[src/rtl/alu_rr_sequencer.sv]
// Round-robin sequencer that shares one combinational ALU between two requesters.
// Optional macro DIV0_CHECK_EN: short-circuits DIV with b==0 into an error response.
module alu_rr_sequencer #(
    parameter int unsigned WIDTH = 8,
    parameter int unsigned OPW   = 4
) (
    input  logic             clk,
    input  logic             rst,
    input  logic             req0_valid,
    output logic             req0_ready,
    input  logic [OPW-1:0]   req0_opcode,
    input  logic [WIDTH-1:0] req0_a,
    input  logic [WIDTH-1:0] req0_b,
    input  logic             req1_valid,
    output logic             req1_ready,
    input  logic [OPW-1:0]   req1_opcode,
    input  logic [WIDTH-1:0] req1_a,
    input  logic [WIDTH-1:0] req1_b,
    output logic             resp_valid,
    input  logic             resp_ready,
    output logic             resp_id,
    output logic [WIDTH-1:0] resp_y,
    output logic             resp_zero,
    output logic             resp_ovf,
    output logic             resp_err,
    output logic [OPW-1:0]   alu_opcode,
    output logic [WIDTH-1:0] alu_a,
    output logic [WIDTH-1:0] alu_b,
    input  logic [WIDTH-1:0] alu_y,
    input  logic             alu_overflow
);

    typedef enum logic [1:0] {IDLE, EXEC, RESP} state_t;

    state_t           state, state_nx;
    logic             prio;
    logic             grant_id;
    logic             accept;
    logic             div0;
    logic [OPW-1:0]   sel_opcode;
    logic [WIDTH-1:0] sel_a;
    logic [WIDTH-1:0] sel_b;

    // prio names the requester that wins when both are valid
    assign grant_id   = req0_valid ? (req1_valid ? prio : 1'b0) : 1'b1;
    assign sel_opcode = grant_id ? req1_opcode : req0_opcode;
    assign sel_a      = grant_id ? req1_a : req0_a;
    assign sel_b      = grant_id ? req1_b : req0_b;

`ifdef DIV0_CHECK_EN
    localparam logic [OPW-1:0] OP_DIV = OPW'(3);
    logic err_q;
    assign resp_err = err_q;
`else
    assign resp_err = 1'b0;
`endif

    always_ff @(posedge clk or posedge rst) begin
        if (rst) begin
            state <= IDLE;
        end else begin
            state <= state_nx;
        end
    end

    always_comb begin
        state_nx   = state;
        accept     = 1'b0;
        div0       = 1'b0;
        req0_ready = 1'b0;
        req1_ready = 1'b0;
        case (state)
            IDLE: begin
                if (req0_valid || req1_valid) begin
                    accept     = 1'b1;
                    req0_ready = ~grant_id;
                    req1_ready = grant_id;
`ifdef DIV0_CHECK_EN
                    div0       = (sel_opcode == OP_DIV) && (sel_b == '0);
`endif
                    state_nx   = div0 ? RESP : EXEC;
                end
            end
            EXEC:    state_nx = RESP;
            RESP:    if (resp_ready) state_nx = IDLE;
            default: state_nx = IDLE;
        endcase
    end

    // Operand issue, arbitration pointer and response capture
    always_ff @(posedge clk or posedge rst) begin
        if (rst) begin
            prio       <= 1'b0;
            alu_opcode <= '0;
            alu_a      <= '0;
            alu_b      <= '0;
            resp_valid <= 1'b0;
            resp_id    <= 1'b0;
            resp_y     <= '0;
            resp_zero  <= 1'b0;
            resp_ovf   <= 1'b0;
`ifdef DIV0_CHECK_EN
            err_q      <= 1'b0;
`endif
        end else begin
            if (accept) begin
                alu_opcode <= sel_opcode;
                alu_a      <= sel_a;
                alu_b      <= sel_b;
                resp_id    <= grant_id;
                prio       <= ~grant_id;
            end
            if (div0) begin
                resp_valid <= 1'b1;
                resp_y     <= '0;
                resp_zero  <= 1'b1;
                resp_ovf   <= 1'b0;
`ifdef DIV0_CHECK_EN
                err_q      <= 1'b1;
`endif
            end
            if (state == EXEC) begin
                resp_valid <= 1'b1;
                resp_y     <= alu_y;
                resp_zero  <= (alu_y == '0);
                resp_ovf   <= alu_overflow;
`ifdef DIV0_CHECK_EN
                err_q      <= 1'b0;
`endif
            end
            if (state == RESP && resp_ready) begin
                resp_valid <= 1'b0;
            end
        end
    end

endmodule

[config.mk]
export PLATFORM = asap7
export DESIGN_NAME = alu_rr_sequencer
export DESIGN_NICKNAME = d
export VERILOG_FILES = /design/src/rtl/alu_rr_sequencer.sv
export SDC_FILE = /design/constraint.sdc
export NUM_CORES = 1
export LEC_CHECK = 0
export BUFFER_PORTS_ARGS = -buffer_cell BUFx4_ASAP7_75t_R
export CORE_MARGIN = 2.5
export CORE_UTILIZATION = 40
export CORNER = BC
export CTS_BUF_LIST = BUFx4_ASAP7_75t_R BUFx8_ASAP7_75t_R BUFx16f_ASAP7_75t_R
export CTS_CLUSTER_DIAMETER = 25
export DETAILED_ROUTE_END_ITERATION = 8
export MAX_ROUTING_LAYER = M5
export PLACE_DENSITY = 0.72
export SLEW_MARGIN = 20
export SYNTH_ARGS = -nofsm -noshare
export SYNTH_HDL_FRONTEND = slang
export SYNTH_SLANG_ARGS = --single-unit
export TNS_END_PERCENT = 1
[constraint.sdc]
# times in ps, capacitances in fF
create_clock -name clk -period 515 [get_ports clk]
set_clock_uncertainty 10 [all_clocks]
set_input_delay 51.5 -clock clk [delete_from_list [all_inputs] [get_ports clk]]
set_output_delay 51.5 -clock clk [all_outputs]
set_load 1 [all_outputs]
# == After elaboration in Yosys (flattened, before gate mapping) ==
# Cells that the tools add are included.
# op_classes
bitwise,1
mux,19
reduce_logical,6
n_eq_ne,4
# ops
operator,n
2-to-1 mux 8 bit,3
2-to-1 mux 1 bit,12
logical NOT 8 bit,1
case mux 2 bit (3 select lines),1
2-to-1 mux 2 bit,2
2-to-1 mux 4 bit,1
inequality test 2 bit (second input constant),2
== test 2 x 1 -> 1 bit (second input constant),1
== test 2 bit (second input constant),1
logical NOT 2 bit,1
AND reduction 2 bit,1
nonzero test 2 bit,1
logical AND 1 bit,1
logical OR 1 bit,1
inverter 1 bit,1
# totals
ff_bits,35
output_inout_bits,35
word_cells,40

# == Longest topological paths before layout ==
# Gate-level depths: netlist of run 1.
# depth
word_depth,5
mapped_depth,4

# == Worst setup path after synthesis of run 1 ==
# OpenSTA, ideal clock, no wires.
# synth_path
path_type,reg2out
start,register state[1]
end,output port req1_ready
required_ps,453.5
arrival_time_ps,120.1
slack_ps,333.4
path_stages_with_launch,4
n_path_buf,1
path_cell_list,DFFASRHQNx1 > AND2x4 > OA211x2 > BUFx6f
# synth_via
elab_chain_len,2
# synth_lines
element,line_no,rtl
from (decl),35,"state_t state, state_nx;"
from (signal assigned),62,state <= state_nx;
logical NOT 2 bit,72,case (state)
2-to-1 mux 1 bit,72,
to (decl),15,"output logic req1_ready,"
# Every way passes these cells.

# == Final worst setup path of run 1 ==
# layout_path
start,register state[0]
end,output port req1_ready
# Same word-level chain as after synthesis.

==> metrics.csv, run 1 <==
metric;value;unit
max_freq;3.540;GHz
portBuffers;87;
cts_resized;0;
cp-start-kind;register;
grt_pass1_wl;1005;um
maxSlewHeadroom;0.3417;
placementRows;27;
numCtsBuffers;5;
holdWs;20.36;ps
required;454;ps
io_pins;89;
routed_wl;685;um
crit_chain;AND2x4, OA211x2, BUFx4;
die_h;12.53;um
grt_setup_unrepaired;false;
clk_latency;40;ps
gp_congestion;0.5919;
antenna_cells;0;
worstPathArrival;221;ps
hpwl;566.1;um
cts_setup_buffers;0;
grt_max_degree;36;
crit_slowest_cell;DFFASRHQNx1;
ir_drop;2887;uV
yosysWarnings;1;
fin_nets;312;
status;completed;
die_w;12.53;um
mappedNetlistArea;22.70;um^2
hold_viol;0;
clock-root-buffer;BUFx4;
cts_max_path_buffers;2;
ant_nets;0;
hold_depth;3;
area_growth;53.37;%
drtIter0Drc;86;
synth_seq_area_share;0.5845;
synth-adder-area-share;0;
fin_cells;313;
hold_path_class;input port to register;
hold_buffers;0;
synthArstFlopShare;1.000;
first_pass_iters;2;
seqCellArea;13.27;um^2
power_density;15960;nW/um^2
cp_max_fo;22;
cts.htree.levels;2;
crit_type;register to primary output;
synth_ff_type;DFFASRHQNx1;
drc;0;
synth_simple_gate_area_frac;0.07386;
design.core.area;54.33;um^2
drive_gt1_frac;0.4942;
grt_overflow;0;
grt_pass1_vias;1794;
tightest_slew;210.7;ps
avgSynthCellArea;0.1633;um^2
synth_compound_area_frac;0.2280;
synth_comb_area_leader;compound AO/OA/AOI/OAI gates;
setup_viol;0;
finalCritPeriodShare;0.5486;
multi_input_area;6.853;um^2
synth_cells;139;
dr_total_vias;1871;
tns;0;ps
wl_per_cell;2.188;um
r2r_cells;3;
postLayoutCoreUtil;0.6409;
power;0.5557;mW
via_per_inst;5.978;
max_stage_delay;71;ps
synth.distinct_cells;20;
synth-seq-cells;35;
grtUsageTotal;0.06919;
power_leakage;16.26;nW
clkTransAtPathRegs;15;ps
cap_violations;0;
cts.sinks;35;
end_kind;primary output;
nFillCells;312;
cts_tree;built;
initial_utilization;0.4179;
finalCriticalPeriod;282.5;ps
synth_xor_xnor_area_share;0;
dieArea;157.1;um^2
slew_violations;0;
dpl.cell_count;305;
-- stage by stage --
stage          worst slack [ps]  cell area [um^2]
5_1_grt                   222.7             34.82
3_5_place_dp              279.5             33.85
6_report                  232.5             34.82
3_3_place_gp              280.0             33.85
2_1_floorplan             333.4             24.19
4_1_cts                   233.6             34.82
-- path summary, 6_finish.rpt --
check | startpoint | end | slack [ps]
max | state[0] | req1_ready | 232
max reg2reg | state[0] | alu_b[6] | 309
min in group asynchronous | rst | resp_y[3] | 58
max in group asynchronous | rst | resp_y[0] | 404
min reg2reg | resp_zero | resp_zero | 28
min | resp_ready | state[1] | 20
-- worst max-delay path: cells and delay by family, from the launching register on --
kind	cells	cell delay [ps]
compound gates	1	47
buf+inv	1	31
flops	1	71
simple gates	1	27
-- Yosys cell counts, types with 2 or more instances --
master / instances / area [um^2]
AO21x1: 2 / 0.1750
AO222x2: 20 / 3.499
BUFx2: 6 / 0.4374
DFFASRHQNx1: 35 / 13.27
INVx1: 39 / 1.706
NAND2x1: 2 / 0.1750
OA211x2: 2 / 0.2333
OA21x2: 9 / 0.9185
OAI21x1: 2 / 0.2333
OR3x1: 10 / 0.8748
OR4x1: 3 / 0.3062
-- cells in the final DEF, fill, tap and decap left out --
cell type     n
OR4x1         3
BUFx4        93
AOI21x1       1
OR3x1        10
INVx1        39
AND2x4        1
AND3x1        1
AO21x1        2
OAI21x1       2
OA21x2        9
TIEHIx1      35
AO222x2      20
TIELOx1       1
OA211x2       2
BUFx8         2
NAND2x1       2
AND2x2        1
DFFASRHQNx1  35
-- cells by family after synthesis --
logic type,Yosys count
buffers and inverters,48
AOI/OAI and AO/OA,36
DFF,35
and+or+nand+nor,18
other,2
-- state kept, by name, indices dropped and copies added (netlist names) --
signal,cells
alu_a,8
alu_b,8
alu_opcode,4
prio,1
resp_id,1
resp_ovf,1
resp_valid,1
resp_y,8
resp_zero,1
state,2
-- layer usage --
| metal | vias up | part of all wire | global-route usage | routed length, um |
|---|---|---|---|---|
| M7 | - | 0 | - | 0 |
| M6 | 0 | 0 | - | 0 |
| M5 | 0 | 0.14 | 0.04077 | 94 |
| M4 | 63 | 0.13 | 0.03059 | 92 |
| M3 | 142 | 0.42 | 0.09573 | 286 |
| M2 | 983 | 0.31 | 0.09704 | 212 |
| M1 | 683 | - | - | - |
-- area by class of cell --
cell class | count | share of cell area
Tap cell | 54 | 0.04523
Sequential cell | 35 | 0.3811
Inverter | 39 | 0.04900
Clock buffer | 8 | 0.02764
Timing Repair Buffer | 87 | 0.2550
Tie cell | 36 | 0.04523
Multi-Input combinational cell | 54 | 0.1968
-- power by group --
part           internal, mW  leakage (nW)  switching, mW  total, mW
sequential            0.175          4.08         0.0225      0.198
combinational         0.167          11.4          0.113      0.280
clock                0.0451         0.761         0.0331     0.0782
Power figures use the tool's default switching activity.
==> run 2, diff against run 1 <==
==> constraint.sdc (replaced) <==
# times in ps, capacitances in fF
create_clock -name clk -period 290 [get_ports clk]
set_clock_uncertainty 10 [all_clocks]
set_input_delay 29 -clock clk [delete_from_list [all_inputs] [get_ports clk]]
set_output_delay 29 -clock clk [all_outputs]
set_load 1 [all_outputs]
==> metrics.csv, run 2 (synthesis gave the netlist of run 1 again) <==
metric;value;unit;change
status;completed;;unchanged
clk_latency;40;ps;about the same
clkTransAtPathRegs;15;ps;about the same
hold_viol;0;;unchanged
finalCritPeriodShare;0.8862;;
antenna_cells;0;;unchanged
ir_drop;5761;uV;was 2887 uV
grt_setup_unrepaired;false;;unchanged
die_w;12.53;um;unchanged
design.core.area;54.33;um^2;unchanged
dieArea;157.1;um^2;unchanged
cts.htree.levels;2;;unchanged
final_common_cell;BUFx4;;unchanged
hold_path_class;input port to register;;unchanged
comb_power_share;0.517;;was 0.504
cts_tree;built;;unchanged
numCtsBuffers;5;;unchanged
power_leakage;17.32;nW;was 16.26 nW
wl_per_cell;2.039;um;was 2.188 um
p_sw;0.3027;mW;was 0.1690 mW
max_freq;3.891;GHz;
sw_frac_of_total;0.2999;;was 0.3041
grt_pass1_wl;963;um;was 1005 um
placementRows;27;;unchanged
drc;0;;unchanged
grt_overflow;0;;unchanged
cts_max_path_buffers;2;;unchanged
finalCriticalPeriod;257.0;ps;
pwr-share-clk;0.136;;was 0.141
cp-start-kind;register;;unchanged
required;251;ps;was 454 ps
portBuffers;87;;unchanged
cts.sinks;35;;unchanged
crit_type;register to primary output;;unchanged
area_growth;61.14;%;was 53.37%
postLayoutCoreUtil;0.6734;;was 0.6409
end_kind;primary output;;unchanged
seqCellArea;13.27;um^2;unchanged
nFillCells;273;;was 312
tightest_slew;115.0;ps;was 210.7 ps
drtIter0Drc;115;;was 86
setup_viol;0;;unchanged
clock-root-buffer;BUFx4;;unchanged
multi_input_area;6.853;um^2;unchanged
via_per_inst;5.792;;was 5.978
hpwl;549.3;um;was 566.1 um
die_h;12.53;um;unchanged
top_regs;alu_a: 8 flops, alu_b: 8 flops, resp_y: 8 flops;;unchanged
cts_resized;0;;unchanged
cp_max_fo;22;;unchanged
gp_congestion;0.5752;;was 0.5919
fin_cells;337;;was 313
power_density;27590;nW/um^2;was 15960 nW/um^2
sequentialPowerShare;0.347;;was 0.355
layout_common_cells;BUFx4 (93), INVx1 (39), DFFASRHQNx1 (35), TIEHIx1 (35), BUFx2 (23);;was BUFx4 (93), INVx1 (39), DFFASRHQNx1 (35), TIEHIx1 (35), AO222x2 (20)
first_pass_iters;4;;was 2
routed_wl;687;um;was 685 um
dpl.cell_count;306;;was 305
cap_violations;0;;unchanged
ant_nets;0;;unchanged
io_pins;89;;unchanged
fin_nets;336;;was 312
grt_pass1_vias;1766;;was 1794
grt_max_degree;36;;unchanged
tns;0;ps;unchanged
dr_total_vias;1952;;was 1871
intPower;0.7067;mW;was 0.3867 mW
drive_gt1_frac;0.5371;;was 0.4942
maxSlewHeadroom;0.6407;;was 0.3417
grtUsageTotal;0.06542;;was 0.06919
initial_utilization;0.4179;;unchanged
slew_violations;0;;unchanged
worstPathArrival;218;ps;was 221 ps
[run 2: cell types whose count changed in the layout (fill, tap and decap cells not counted)]
cell	change
BUFx3	+1
BUFx2	+23
[run 2: layer usage]
metal / GRT usage / up-vias / wire length (um)
M7: - / - / 0
M6: - / 0 / 0
M5: 0.04554 / 0 / 104
M4: 0.02878 / 64 / 90
M3: 0.08253 / 149 / 270
M2: 0.09512 / 1008 / 221
M1: - / 731 / -
[run 2: power groups by stage]
stage | Clock [mW] | Sequential [mW] | Combinational (mW)
floorplan | 0 | 0.345 | 0.316
global placement | 0 | 0.354 | 0.498
detailed placement | 0 | 0.355 | 0.501
CTS | 0.139 | 0.351 | 0.503
global route | 0.144 | 0.355 | 0.550
finish | 0.137 | 0.350 | 0.522
[run 2: final timing paths]
check | start | endpoint | slack, ps | depth (start not counted)
hold reg to reg | resp_zero | resp_zero | 28 | 1
setup / recovery | state[0] | req1_ready | 33 | 3
min in group asynchronous | rst | alu_opcode[0] | 9 | 3
setup reg to reg | state[0] | alu_a[3] | 76 | 4
max in group asynchronous | rst | resp_y[0] | 239 | 3
hold / removal | req0_a[2] | alu_a[2] | 1 | 2
[run 2: worst max-delay path: stages (launching register included)]
cell and delay (ps):
DFFASRHQNx1 70, AND2x4 26, OA211x2 49, BUFx4 31
[run 2: area by class of cell]
class                      count  area share
clock buffer                   8     0.02631
inverter                      39     0.04663
multi-input combinational     54      0.1873
sequential                    35      0.3627
tap                           54     0.04305
tie                           36     0.04305
timing repair buffer         111      0.2910
[run 2: repair_timing]
item | 4_1_cts | 5_1_grt
endpoints found under the hold margin | 3 | 14
hold buffers | 3 | 20
setup buffers | 0 | 0
setup endpoints to repair | 0 | 0
[run 2: metrics by stage]
step	worst slack, ps	hold slack (ps)	total power, mW	area (um^2)
after floorplan	121.5	23.57	0.6615	24.19
after global placement	79.15	27.73	0.8517	33.94
after detailed placement	77.69	27.98	0.8562	33.94
after CTS	32.55	0.01124	0.9929	35.12
after global routing	27.35	0.04396	1.049	36.58
final	32.99	1.373	1.009	36.58
==> run 3, diff against run 2 <==
--- a/config.mk
+++ b/config.mk
@@ -13,7 +13,7 @@
 export CTS_CLUSTER_DIAMETER = 25
 export DETAILED_ROUTE_END_ITERATION = 8
 export MAX_ROUTING_LAYER = M5
-export PLACE_DENSITY = 0.72
+export PLACE_DENSITY = 0.71
 export SLEW_MARGIN = 20
 export SYNTH_ARGS = -nofsm -noshare
 export SYNTH_HDL_FRONTEND = slang
==> metrics.csv, run 3 (synthesis gave the netlist of run 1 again) <==
metric;value;unit;change
gp_congestion;0.6147;;was 0.5752
dpl.cell_count;306;;unchanged
fin_cells;352;;was 337
crit_type;register to primary output;;unchanged
initial_utilization;0.4179;;unchanged
r2r_cells;4;;unchanged
first_pass_iters;4;;unchanged
slew_violations;0;;unchanged
area_growth;65.32;%;was 61.14%
power_density;26840;nW/um^2;was 27590 nW/um^2
clock-root-buffer;BUFx4;;unchanged
hold_start;req1_b[2];;was req0_a[2]
top_regs;alu_a: 8 flops, alu_b: 8 flops, resp_y: 8 flops;;unchanged
portBuffers;87;;unchanged
die_h;12.53;um;unchanged
status;completed;;unchanged
intPower;0.6969;mW;was 0.7067 mW
drtIter0Drc;82;;was 115
cp_max_fo;22;;unchanged
end_kind;primary output;;unchanged
numCtsBuffers;5;;unchanged
fin_nets;351;;was 336
power;1.007;mW;was 1.009 mW
ir_drop;5215;uV;was 5761 uV
grt_overflow;0;;unchanged
antenna_cells;0;;unchanged
hold_viol;0;;unchanged
max_freq;3.835;GHz;was 3.891 GHz
required;251;ps;about the same
drive_gt1_frac;0.5604;;was 0.5371
grt_setup_unrepaired;false;;unchanged
io_pins;89;;unchanged
placementRows;27;;unchanged
cts.htree.levels;2;;unchanged
hold_path_class;input port to register;;unchanged
hold_depth;2;;unchanged
drc;0;;unchanged
layout_common_cells;BUFx4 (92), INVx1 (39), BUFx2 (38), DFFASRHQNx1 (35), TIEHIx1 (35);;was BUFx4 (93), INVx1 (39), DFFASRHQNx1 (35), TIEHIx1 (35), BUFx2 (23)
seqCellArea;13.27;um^2;unchanged
cts_max_path_buffers;2;;unchanged
tns;0;ps;unchanged
clkTransAtPathRegs;16;ps;was 15 ps
via_per_inst;5.790;;was 5.792
cts_tree;built;;unchanged
dr_total_vias;2038;;was 1952
worstPathArrival;222;ps;was 218 ps
maxSlewHeadroom;0.6438;;was 0.6407
design.core.area;54.33;um^2;unchanged
sw_frac_of_total;0.3081;;was 0.2999
multi_input_area;6.853;um^2;unchanged
finalCriticalPeriod;260.7;ps;was 257.0 ps
final_common_cell;BUFx4;;unchanged
nFillCells;294;;was 273
comb_power_share;0.533;;was 0.517
cts.sinks;35;;unchanged
finalCritPeriodShare;0.8991;;was 0.8862
die_w;12.53;um;unchanged
cp-start-kind;register;;unchanged
cap_violations;0;;unchanged
ant_nets;0;;unchanged
grtUsageTotal;0.06594;;was 0.06542
tightest_slew;114.0;ps;was 115.0 ps
hpwl;553.2;um;was 549.3 um
routed_wl;703;um;was 687 um
timing.rr.start;state[0];;unchanged
grt_max_degree;24;;was 36
wl_per_cell;1.997;um;was 2.039 um
clk_latency;41;ps;was 40 ps
crit_start;state[0];;unchanged
grt_pass1_wl;968;um;was 963 um
dieArea;157.1;um^2;unchanged
grt_pass1_vias;1717;;was 1766
power_leakage;17.82;nW;was 17.32 nW
sequentialPowerShare;0.347;;about the same
setup_viol;0;;unchanged
p_sw;0.3104;mW;was 0.3027 mW
pwr-share-clk;0.120;;was 0.136
run 3: metrics by stage:
stage | utilization | setup slack, ps | hold WS, ps | instance area (um^2)
after global placement | 0.6248 | 78.72 | 27.75 | 33.94
after CTS | 0.6546 | 31.09 | 0.006072 | 35.56
final | 0.6908 | 29.27 | 1.376 | 37.53
after detailed placement | 0.6248 | 76.68 | 27.98 | 33.94
after global routing | 0.6908 | 22.50 | 0.1442 | 37.53
after floorplan | - | 121.5 | 23.57 | 24.19
run 3: worst paths after layout:
kind	slack (ps)	endpoint
max in group asynchronous	204	resp_id
min in group asynchronous	4	resp_ovf
hold reg to reg	28	resp_zero
setup reg to reg	74	alu_a[4]
hold / removal	1	alu_b[2]
setup / recovery	29	req1_ready
run 3: layout make-up:
type                       count  area share
tap                           54     0.04196
tie                           36     0.04196
inverter                      39     0.04545
timing repair buffer         126      0.3127
multi-input combinational     54      0.1826
sequential                    35      0.3535
clock inverter                 2    0.003497
clock buffer                   6     0.01826
run 3: per-layer routing:
layer / up-vias / track usage / wire length (um)
M1: 761 / - / -
M7: - / - / 0
M6: 0 / - / 0
M4: 59 / 0.02878 / 95
M5: 0 / 0.02780 / 78
M3: 164 / 0.08804 / 292
M2: 1054 / 0.1060 / 237
run 3: power by group through the flow:
stage          clock [mW]  combinational (mW)  sequential, mW
6_report            0.121               0.537           0.349
5_1_grt             0.129               0.565           0.353
4_1_cts             0.122               0.510           0.349
3_5_place_dp            0               0.501           0.354
3_3_place_gp            0               0.499           0.354
2_1_floorplan           0               0.316           0.345
run 3: critical path, cell delays in order (launching register included):
cell	delay, ps
DFFASRHQNx1	71
AND2x4	26
OA211x2	46
BUFx4	32
run 3: repair_timing:
action                                 CTS  global route
resized for setup                        0             0
endpoints found under the hold margin   10            19
setup buffers                            0             0
hold buffers                            11            27
